===== src/rtl/or16_arbiter.sv =====
// -----------------------------------------------------------------------------
// or16_arbiter
//
// Purpose:
//   Shares one 16-bit OR datapath between NREQ requesters. An idle arbiter
//   picks one pending requester, pulses its grant for one cycle and captures
//   that requester's two operands. One cycle later it registers
//   operand1 | operand0 as the result. The result is then held until the
//   consumer accepts it. Each transaction takes at least 3 cycles:
//   IDLE -> EXEC -> HOLD -> IDLE.
//
// Compile-time option:
//   OR16_ARB_RR_EN  defined   : round-robin arbitration with a rotating pointer
//                   undefined : fixed priority, the lowest index wins
//
// Parameters:
//   NREQ       number of requesters (2..8)
//
// Ports:
//   clk        clock; all state changes on the rising edge
//   reset      asynchronous active-high reset
//   req        per-requester request level
//   req_i1     operand 1 per requester, requester i at [16i+15:16i]
//   req_i0     operand 0 per requester, same packing
//   gnt        registered one-hot grant pulse (one cycle)
//   out_valid  result available
//   out_data   i1 | i0 of the granted requester
//   out_id     index of the requester that owns out_data
//   out_ready  consumer accepts when out_valid && out_ready at a rising edge
//   busy       high whenever the arbiter is not idle
// -----------------------------------------------------------------------------
module or16_arbiter #(
  parameter int NREQ = 4
) (
  input  logic                 clk,
  input  logic                 reset,
  input  logic [NREQ-1:0]      req,
  input  logic [NREQ*16-1:0]   req_i1,
  input  logic [NREQ*16-1:0]   req_i0,
  output logic [NREQ-1:0]      gnt,
  output logic                 out_valid,
  output logic [15:0]          out_data,
  output logic [2:0]           out_id,
  input  logic                 out_ready,
  output logic                 busy
);

  typedef enum logic [1:0] {
    ST_IDLE = 2'd0,
    ST_EXEC = 2'd1,
    ST_HOLD = 2'd2
  } state_t;

  state_t          state_q, state_d;
  logic [NREQ-1:0] gnt_q, gnt_d;
  logic            out_valid_q, out_valid_d;
  logic [15:0]     out_data_q, out_data_d;
  logic [2:0]      out_id_q, out_id_d;
  logic [15:0]     op1_q, op1_d;
  logic [15:0]     op0_q, op0_d;

  // Pad the request vector and the operand lanes to 8 entries. A 3-bit
  // winner index can then select from them for every legal NREQ.
  logic [7:0]  req_ext;
  logic [15:0] i1_lane [8];
  logic [15:0] i0_lane [8];

  assign req_ext = 8'(req);

  genvar gi;
  generate
    for (gi = 0; gi < 8; gi++) begin : g_lane
      if (gi < NREQ) begin : g_used
        assign i1_lane[gi] = req_i1[16*gi +: 16];
        assign i0_lane[gi] = req_i0[16*gi +: 16];
      end else begin : g_pad
        assign i1_lane[gi] = 16'h0000;
        assign i0_lane[gi] = 16'h0000;
      end
    end
  endgenerate

  // ---------------------------------------------------------------------------
  // Winner selection
  // ---------------------------------------------------------------------------
  logic [2:0] win_idx;
  logic       win_found;

`ifdef OR16_ARB_RR_EN
  logic [2:0] ptr_q, ptr_d;
  logic [3:0] cand;

  // Search starts at the pointer and wraps at NREQ-1 back to 0.
  always_comb begin
    win_idx   = 3'd0;
    win_found = 1'b0;
    cand      = 4'd0;
    for (int k = 0; k < NREQ; k++) begin
      cand = {1'b0, ptr_q} + 4'(k);
      if (cand >= 4'(NREQ)) begin
        cand = cand - 4'(NREQ);
      end
      if (!win_found && req_ext[cand[2:0]]) begin
        win_found = 1'b1;
        win_idx   = cand[2:0];
      end
    end
  end

  // The pointer moves only when a grant is actually issued.
  always_comb begin
    ptr_d = ptr_q;
    if (state_q == ST_IDLE && win_found) begin
      ptr_d = (win_idx == 3'(NREQ - 1)) ? 3'd0 : win_idx + 3'd1;
    end
  end

  always_ff @(posedge clk or posedge reset) begin
    if (reset) begin
      ptr_q <= 3'd0;
    end else begin
      ptr_q <= ptr_d;
    end
  end
`else
  // Fixed priority: scan downward so that the lowest set index is the
  // last one written.
  always_comb begin
    win_idx   = 3'd0;
    win_found = |req;
    for (int k = NREQ - 1; k >= 0; k--) begin
      if (req[k]) begin
        win_idx = 3'(k);
      end
    end
  end
`endif

  // ---------------------------------------------------------------------------
  // State machine: next state and outputs
  // ---------------------------------------------------------------------------
  always_comb begin
    state_d     = state_q;
    gnt_d       = '0;
    out_valid_d = out_valid_q;
    out_data_d  = out_data_q;
    out_id_d    = out_id_q;
    op1_d       = op1_q;
    op0_d       = op0_q;
    case (state_q)
      ST_IDLE: begin
        if (win_found) begin
          for (int k = 0; k < NREQ; k++) begin
            gnt_d[k] = (win_idx == 3'(k));
          end
          op1_d    = i1_lane[win_idx];
          op0_d    = i0_lane[win_idx];
          out_id_d = win_idx;
          state_d  = ST_EXEC;
        end
      end
      ST_EXEC: begin
        out_data_d  = op1_q | op0_q;
        out_valid_d = 1'b1;
        state_d     = ST_HOLD;
      end
      ST_HOLD: begin
        // out_valid_q is already high in this state. An out_ready that
        // coincides with entering HOLD therefore never counts as acceptance.
        if (out_valid_q && out_ready) begin
          out_valid_d = 1'b0;
          state_d     = ST_IDLE;
        end
      end
      default: begin
        state_d = ST_IDLE;
      end
    endcase
  end

  always_ff @(posedge clk or posedge reset) begin
    if (reset) begin
      state_q     <= ST_IDLE;
      gnt_q       <= '0;
      out_valid_q <= 1'b0;
      out_data_q  <= 16'h0000;
      out_id_q    <= 3'd0;
      op1_q       <= 16'h0000;
      op0_q       <= 16'h0000;
    end else begin
      state_q     <= state_d;
      gnt_q       <= gnt_d;
      out_valid_q <= out_valid_d;
      out_data_q  <= out_data_d;
      out_id_q    <= out_id_d;
      op1_q       <= op1_d;
      op0_q       <= op0_d;
    end
  end

  assign gnt       = gnt_q;
  assign out_valid = out_valid_q;
  assign out_data  = out_data_q;
  assign out_id    = out_id_q;
  assign busy      = (state_q != ST_IDLE);

endmodule


===== config.mk =====
export PLATFORM = asap7
export DESIGN_NAME = or16_arbiter
export DESIGN_NICKNAME = d
export VERILOG_FILES = /design/src/rtl/or16_arbiter.sv
export SDC_FILE = /design/constraint.sdc
export NUM_CORES = 1
export LEC_CHECK = 0
export BUFFER_PORTS_ARGS = -buffer_cell BUFx2_ASAP7_75t_R
export CAP_MARGIN = 20
export CORE_ASPECT_RATIO = 0.8
export CORE_UTILIZATION = 30
export CORNER = BC
export DETAILED_ROUTE_END_ITERATION = 12
export HOLD_SLACK_MARGIN = 8.0
export PLACE_DENSITY = 0.57
export SLEW_MARGIN = 20
export SYNTH_ARGS = -nofsm -noshare
export SYNTH_HDL_FRONTEND = slang
export SYNTH_SLANG_ARGS = --single-unit

===== constraint.sdc =====
# times in ps, capacitances in fF
create_clock -name clk -period 294 [get_ports clk]
set_clock_uncertainty 20 [all_clocks]
set_input_delay 14.7 -clock clk [delete_from_list [all_inputs] [get_ports clk]]
set_output_delay 14.7 -clock clk [all_outputs]
set_load 0.5 [all_outputs]

---- Word level (Yosys, flattened, before mapping) ----
Index checks and enable logic that the tools add are counted.
word-level totals
  input port bits ......................... 135
  flip-flop bits (word level) ............. 58
cells by class
  order comparisons ....................... 1
  multiplexer cells ....................... 17
  bitwise gates (word level) .............. 2
  reductions and logical operators ........ 9
  equality and inequality tests ........... 7
operator list
  cell                                            number
  binary-select mux 16 bit (select 3 bit)         2
  two-way mux 16 bit                              4
  OR 16 bit                                       1
  two-way mux 3 bit                               3
  two-way mux 4 bit                               2
  == test 3 x 2 -> 1 bit (second input constant)  2
  two-way mux 2 bit                               3
  case mux 2 bit (3 select lines)                 1
  AND reduction 2 bit                             3
  >= comparator 4 bit (second input constant)     1
  != test 2 bit (second input constant)           2
  inverter 3 -> 4 bit                             1
  nonzero test 2 bit                              2
  OR reduction 4 bit                              1
  == test 3 x 1 -> 1 bit (second input constant)  1
  zero test 3 bit                                 1
  == test 2 x 1 -> 1 bit (second input constant)  1
  == test 2 bit (second input constant)           1
  zero test 2 bit                                 1
  case mux 1 bit (2 select lines)                 1
  logical AND 1 bit                               1
  two-way mux 1 bit                               1

---- Depth between registers and ports, before layout ----
Gate-level depths: netlist of run 1.
  depth after elaboration ................. 8
  depth in mapped cells ................... 7
  gate-level depth less buffers ........... 4

---- Least setup slack after synthesis of run 1 ----
OpenSTA, ideal clock, no wires.
  path kind ............................... reg2reg
  start ................................... register state_q[0]
  end ..................................... register op1_q[10]
  setup slack ............................. 114.4 ps
  setup time .............................. 14.6 ps
  cell stages (with the launch flop) ...... 8
  arrival ................................. 145.0 ps
  clock period less this slack ............ 179.6 ps
  cells stage by stage .................... DFFASRHQNx1 -> BUFx6f -> NAND2x2 -> AO21x2 -> BUFx6f -> BUFx12f -> NAND2x1 -> OA21x2
on the way
  longest elaborated chain between the ends .. 2
RTL lines
  item                                  line  source
  from (decl)                           54    state_t state_q, state_d;
  from (signal assigned)                191   state_q <= state_d;
  zero test 2 bit                       150   case (state_q)
  AND reduction 2 bit (no source line)  -
  to (signal assigned)                  196   op1_q <= op1_d;
  to (decl)                             59    logic [15:0] op1_q, op1_d;
Every way passes these cells.
A chain may end at the register's enable or synchronous reset.

---- Worst setup path in the final report of run 1 ----
  start ................................... register state_q[0]
  end ..................................... register op1_q[11]
Same word-level chain as after synthesis.

==> results of run 1 <==
tightest hold or removal path: stages:
cell and delay (ps):
BUFx2 12, NOR2x2 9, BUFx6f 25, AND4x1 23
flip-flops by register name (all words and copies together), names as in the netlist:
signal and flops:
op0_q 16, out_id 2, state_q 2, out_valid 1
gnt 4, op1_q 16, out_data 16
power breakdown:
group          total (mW)  leakage (nW)  internal [mW]  switching, mW
sequential          0.597          6.94          0.484          0.113
combinational       0.928          38.6          0.551          0.377
clock               0.257          1.47          0.148          0.109
metal layers:
layer | vias up | routed length, um | track usage (%)
M7 | - | 0 | 0
M6 | 0 | 0 | 0
M5 | 0 | 110 | 3.776
M4 | 99 | 249 | 3.044
M3 | 517 | 810 | 15.37
M2 | 3080 | 694 | 21.65
M1 | 2269 | - | -
kinds of logic after synthesis:
| group | Yosys count |
|---|---|
| AND/OR/NAND/NOR | 155 |
| AO/OA/AOI/OAI | 119 |
| buffers and inverters | 75 |
| flip-flops | 57 |
| other | 2 |
cells in the final DEF (no fill, tap or decap), drive strengths merged:
master / n
AND2: 32
AND3: 82
AND4: 2
AND5: 1
AO21: 4
AO221: 62
AO32: 1
AOI21: 16
AOI211: 2
AOI22: 2
BUF: 410
DFFASRHQN: 57
INV: 33
NAND2: 33
NOR2: 4
OA21: 31
OA211: 1
OR2: 1
TIEHI: 57
TIELO: 1
layout make-up:
type	instances	area [um2]	share of cell area (%)
Timing Repair Buffer	395	29.17	33.04
Multi-Input combinational cell	274	29.10	32.95
Sequential cell	57	21.61	24.47
Tap cell	90	2.624	2.972
Tie cell	58	2.537	2.873
Clock buffer	15	1.779	2.014
Inverter	32	1.414	1.601
Clock inverter	1	0.07290	0.08255
worst min-delay path by stage:
stage | slack (ps) | cells after the start | endpoint
2_1_floorplan | 2 | 2 | op1_q[14]
3_3_place_gp | 16 | 3 | op1_q[14]
3_5_place_dp | 17 | 3 | op1_q[14]
4_1_cts | -8 | 4 | op1_q[5]
5_1_grt | 10 | 4 | gnt[2]
6_report | 9 | 4 | gnt[2]
through the flow:
step	total power [mW]	hold slack (ps)	cells
after floorplan	1.186	2.483	464
after global placement	1.256	16.29	679
after detailed placement	1.262	16.99	679
after CTS	1.747	-8.456	838
after global routing	1.845	10.18	922
final	1.783	9.252	922
==> results.cfg, run 1 <==
[setup_path]
path_max_fanout = 32
r2r_cells = 7
crit_chain = NAND2x2 -> AO21x2 -> BUFx6f -> AO221x1 -> BUFx2 -> OA21x2 -> BUFx2
cp_slowest_cell = DFFASRHQNx1
rr_endpoint = op1_q[11]
crit_path_start_kind = flop
worst-path-stages = 7
startpoint = state_q[0]
worstPathRequired_ps = 306
slowest_delay_ps = 66
crit_arrival_ps = 263
crit_top_cell = BUFx2
cp_top_family = flip-flops
worstSetupPathType = reg2reg
crit_buf_inv = 3
cp-endpoint = op1_q[11]
r2r_setup_slack_ps = 44
timing.rr.start = state_q[0]
crit_path_end_kind = flop

[sta]
layout_setup_ws_ps = 43.53
tns_ps = 0
min_period_over_period_pct = 85.19
max_freq_mhz = 3993
post-route-min-period_ps = 250.5
slew_violations = 0
rsz0062_at_grt = no
relSlewSlack_pct = 36.06
hold_viol = 0
worstMarginPinSlew_ps = 204.6
setup_viol = 0

[clock_tree]
clock_latency_ps = 45
clk_pin_slew_ps = 15
cts_tree = done
cts_sinks = 57
cts_hold_buf = 143
postCtsSetupRepairBufs = 0
clock_tree.root_cell = BUFx4
cts_resized = 0
cts_buffer_depth = 2
cts_buffers = 9
htree_levels = 3

[global_route]
overflow = 0
grt_pass1_vias = 5288
grt_pass1_wl_mm = 2.774
grtUsageTotal_pct = 8.871
grt_max_degree = 68

[yosys]
postSynthCellCount = 408
synth.most_common_cell = AND3x1
synth_comb_area_leader = compound AO/OA/AOI/OAI gates
synth_ff_type = DFFASRHQNx1
synth_compound_area_share_pct = 27.10
yosys.area_share.simple_pct = 24.41
synth_area_leaders = DFFASRHQNx1 (38%), AO221x1 (16%), AND3x1 (13%)
ys_seq_area_share_pct = 38.25
netlist_area_um2 = 56.50
async_flop_share_pct = 100.0
ys_seq_elements = 57
synth_xor_area_share_pct = 0
synth_common_cells = AND3x1 (82), AO221x1 (62), DFFASRHQNx1 (57)
synth_top_area_cell = DFFASRHQNx1
synth_top_cell_area_share_pct = 38.25
yosys_warnings = 1
synthAdderAreaFrac_pct = 0
synth_area_per_cell_um2 = 0.1385
synth_cell_types = 27

[placement]
place_hpwl_mm = 1.327
placed_area_um2 = 69.91
pre_cts_ws_ps = 74.48
globalplace.congestion = 0.5639
io_buffers = 158

[die]
pin_count = 160
dieHeight_um = 14.27
dieArea_um2 = 247.5
chipWidth_um = 17.34
initial_utilization_pct = 30.43
core_um2 = 185.7
std_cell_rows = 45

[final_layout]
n_antenna_cell = 0
final_cell_area_um2 = 88.31
drive_gt1_share_pct = 57.81
area_growth_pct = 56.31
post-route-util_pct = 47.56
nFillCells = 1055
fin_nets = 962

[outcome]
status = finished, final reports clean

[routing]
first_iter_violations = 207
wl_mm = 1.864
wl_per_cell_um = 2.022
vias = 5965
final_antenna_net_count = 0
drc = 0
routed_via_density = 6.470
first_pass_iters = 6

[power_and_ir_drop]
power_density_nw_per_um2 = 20190
p_leak_nw = 47.00
vdd_drop_max_mv = 4.961

[hold_path]
min_path_type = in2reg
min_from = req[1]

[job]
drv_cap = 0
No activity file was read; power rests on OpenSTA's default activity.
==> run 2, diff against run 1 <==
- BUFFER_PORTS_ARGS: -buffer_cell BUFx2_ASAP7_75t_R -> -buffer_cell BUFx3_ASAP7_75t_R
==> results.cfg, run 2 (synthesis gave the netlist of run 1 again) <==
[clock_tree]
cts_tree = done
clock_latency_ps = 46
cts_sinks = 57
clock_tree.root_cell = BUFx4
htree_levels = 3
cts_buffers = 9
cts_resized = 0
cts_buffer_depth = 2
postCtsSetupRepairBufs = 0
cts_hold_buf = 140
clk_pin_slew_ps = 16

[placement]
placed_area_um2 = 71.84
globalplace.congestion = 0.5663
post-place-cells = 676
place_hpwl_mm = 1.280
io_buffers = 158

[power_and_ir_drop]
power_density_nw_per_um2 = 19920
seqPwrFrac_pct = 33.0
pwr-share-clk_pct = 14.2
p_sw_mw = 0.6085
p_leak_nw = 50.77
intPower_mw = 1.203
power_frac_comb_pct = 52.9
vdd_drop_max_mv = 5.340
swShare_pct = 33.60

[sta]
hold_ws_ps = 3.218
worstMarginPinSlew_ps = 219.4
rsz0062_at_grt = no
post-route-min-period_ps = 281.7
setup_viol = 0
tns_ps = 0
slew_violations = 0
min_period_over_period_pct = 95.80
relSlewSlack_pct = 31.43
hold_viol = 0
max_freq_mhz = 3550

[final_layout]
multiInputGateArea_um2 = 29.10
n_antenna_cell = 0
seqCellArea_um2 = 21.61
final_cell_area_um2 = 90.92
area_growth_pct = 60.93
layout_commonest_cell = BUFx2
nFillCells = 1014
fin_nets = 968
layout_common_cells = BUFx2 (236), BUFx3 (163), AND3x1 (82)
instances_no_fill = 928
drive_gt1_share_pct = 58.11

[global_route]
overflow = 0
grtUsageTotal_pct = 8.717
grt_pass1_vias = 5168
grt_max_degree = 68
grt_pass1_wl_mm = 2.705

[routing]
first_pass_iters = 4
wl_per_cell_um = 2.018
final_antenna_net_count = 0
vias = 6026
wl_mm = 1.873
routed_via_density = 6.494
first_iter_violations = 198
drc = 0

[die]
dieArea_um2 = 247.5
std_cell_rows = 45
dieHeight_um = 14.27
initial_utilization_pct = 30.43
pin_count = 160
chipWidth_um = 17.34
core_um2 = 185.7

[setup_path]
slowest_delay_ps = 66
worstPathRequired_ps = 306
cp_slowest_cell = DFFASRHQNx1
crit_path_end_kind = flop
path_max_fanout = 24
crit_arrival_ps = 293
crit_path_start_kind = flop
crit_chain = NAND2x2 -> AO21x2 -> BUFx6f -> AOI211x1 -> BUFx2 -> AOI22x1 -> BUFx2 -> BUFx2
crit_top_cell = BUFx2
worstSetupPathType = reg2reg

[outcome]
status = finished, final reports clean

[hold_path]
min_path_type = in2async

[job]
drv_cap = 0
-- run 2: critical path, delay by kind of cell (launching register included) --
family	cells	cell delay, ps
buffers and inverters	4	80
AND/OR/NAND/NOR	1	22
AO/OA/AOI/OAI	3	66
flip-flops	1	66
-- run 2: path summary, 6_finish.rpt --
kind                                   from  slack (ps)          end  cells past startpoint
worst max-delay path             state_q[0]          12    op1_q[14]                      8
min in group clk                 req_i0[41]          10     op0_q[9]                      6
worst min register to register  out_data[3]          19  out_data[3]                      1
max in group asynchronous             reset         196    op0_q[12]                      4
worst min-delay path                  reset           3  out_data[6]                      4
worst max register to register   state_q[0]          12    op1_q[14]                      8
-- run 2: layout make-up --
| type | instances | area share [%] |
|---|---|---|
| Timing Repair Buffer | 401 | 34.93 |
| Multi-Input combinational cell | 274 | 32.01 |
| Sequential cell | 57 | 23.77 |
| Tie cell | 58 | 2.790 |
| Inverter | 32 | 1.555 |
| Tap cell | 90 | 2.886 |
| Clock buffer | 13 | 1.780 |
| Clock inverter | 3 | 0.2886 |
-- run 2: routing by layer --
metal  track usage, %  wire [um]  vias up
M1                  -          -     2281
M2              20.65        670     3130
M3              15.08        833      518
M4              4.069        270       97
M5              3.323         99        0
M6                  0          0        0
M7                  0          0        -
-- run 2: through the flow --
stage / power [mW] / worst slack [ps] / util (%)
3_3_place_gp: 1.286 / 64.04 / 38.69
6_report: 1.811 / 12.35 / 48.97
2_1_floorplan: 1.186 / 114.4 / -
5_1_grt: 1.872 / 4.332 / 48.97
4_1_cts: 1.766 / 29.10 / 45.20
3_5_place_dp: 1.293 / 57.90 / 38.69
-- run 2: power groups by stage --
stage	logic (mW)	registers, mW	clock network, mW
floorplan	0.614	0.572	0
global placement	0.681	0.605	0
detailed placement	0.688	0.604	0
CTS	0.912	0.597	0.257
global route	1.00	0.605	0.267
finish	0.957	0.598	0.256
==> run 3, diff against run 2 <==
- clock period: 294 -> 300 ps (I/O delays scaled with it)
==> results.cfg, run 3 (synthesis gave the netlist of run 1 again) <==
[placement]
post-place-cells = 676
place_hpwl_mm = 1.318
io_buffers = 158
globalplace.congestion = 0.6062

[routing]
vias = 6084
drc = 0
first_iter_violations = 159
first_pass_iters = 5
routed_via_density = 6.584
wl_mm = 1.862
wl_per_cell_um = 2.015
final_antenna_net_count = 0

[final_layout]
layout_common_cells = BUFx2 (233), BUFx3 (163), AND3x1 (82)
seqCellArea_um2 = 21.61
multiInputGateArea_um2 = 29.10
layout_commonest_cell = BUFx2
instances_no_fill = 924
post-route-util_pct = 48.82
drive_gt1_share_pct = 57.91
fin_nets = 965
n_antenna_cell = 0
area_growth_pct = 60.44
nFillCells = 1027

[power_and_ir_drop]
vdd_drop_max_mv = 5.840
power_density_nw_per_um2 = 19470
p_leak_nw = 50.62

[clock_tree]
clock_latency_ps = 46
cts_sinks = 57
clk_pin_slew_ps = 16
clock_tree.root_cell = BUFx4
cts_buffers = 9
cts_tree = done
cts_buffer_depth = 2
htree_levels = 3

[sta]
min_period_over_period_pct = 93.30
slew_violations = 0
hold_viol = 0
tns_ps = 0
rsz0062_at_grt = no
max_freq_mhz = 3573
post-route-min-period_ps = 279.9
relSlewSlack_pct = 37.16
setup_viol = 0
worstMarginPinSlew_ps = 201.1

[global_route]
grt_pass1_vias = 5220
m3_usage_pct = 14.87
grtUsagem2_pct = 21.11
grtUsageTotal_pct = 8.683
m4_usage_pct = 3.754
grt_max_degree = 68
grt.busiest_layer = M2
grt_pass1_wl_mm = 2.714
overflow = 0

[setup_path]
crit_path_end_kind = flop
worstPathRequired_ps = 312
path_max_fanout = 24
worstSetupPathType = reg2reg
crit_path_start_kind = flop
crit_arrival_ps = 292

[die]
core_um2 = 185.7
initial_utilization_pct = 30.43
dieArea_um2 = 247.5
chipWidth_um = 17.34
std_cell_rows = 45
pin_count = 160
dieHeight_um = 14.27

[hold_path]
min_path_type = in2async

[outcome]
status = finished, final reports clean

[job]
drv_cap = 0
==> run 3: worst paths after layout <==
check / startpoint / end / slack (ps) / cells after the start
max: state_q[0] / op1_q[14] / 20 / 8
min: reset / out_data[10] / 9 / 4
max reg2reg: state_q[0] / op1_q[14] / 20 / 8
min reg2reg: out_data[1] / out_data[1] / 19 / 1
max in group asynchronous: reset / op0_q[14] / 202 / 4
min in group clk: req_i1[37] / op1_q[5] / 10 / 6
==> run 3: power breakdown <==
| part | internal (mW) | total [mW] | switching [mW] | leakage (nW) |
|---|---|---|---|---|
| clock | 0.137 | 0.251 | 0.113 | 1.49 |
| sequential | 0.474 | 0.584 | 0.110 | 6.94 |
| combinational | 0.562 | 0.930 | 0.368 | 42.2 |
| total | 1.17 | 1.76 | 0.591 | 50.6 |
==> run 3: layer usage <==
layer,wire length (um),vias up
M2,713,3189
M4,240,106
M3,809,515
M6,0,0
M5,99,0
M7,0,-
M1,-,2274
==> run 3: layout make-up <==
| cell class | count | area share [%] |
|---|---|---|
| Timing Repair Buffer | 398 | 34.79 |
| Multi-Input combinational cell | 274 | 32.11 |
| Sequential cell | 57 | 23.84 |
| Tap cell | 90 | 2.895 |
| Tie cell | 58 | 2.799 |
| Clock buffer | 12 | 1.721 |
| Inverter | 32 | 1.560 |
| Clock inverter | 3 | 0.2895 |
==> run 3: timing repair <==
action,in CTS,in global routing
gates resized for setup,0,0
setup buffers,0,0
hold endpoints to repair,96,33
hold buffers,140,93
==> run 3: critical path: stages, from the launching register on <==
cell and delay (ps):
DFFASRHQNx1 67, NAND2x2 22, AO21x2 43, BUFx6f 33, AOI211x1 12, BUFx2 20, AOI22x1 9, BUFx2 15
BUFx2 12
==> run 3: metrics by stage <==
stage          power [mW]  setup slack, ps  hold slack (ps)  cell area (um2)
6_report            1.765            20.10            9.469            90.64
2_1_floorplan       1.162            120.4            2.783            58.95
4_1_cts             1.726            34.91           -19.46            83.86
5_1_grt             1.827            11.23            9.081            90.64
3_5_place_dp        1.267            61.45            15.95            71.84
3_3_place_gp        1.262            65.71            15.64            71.84
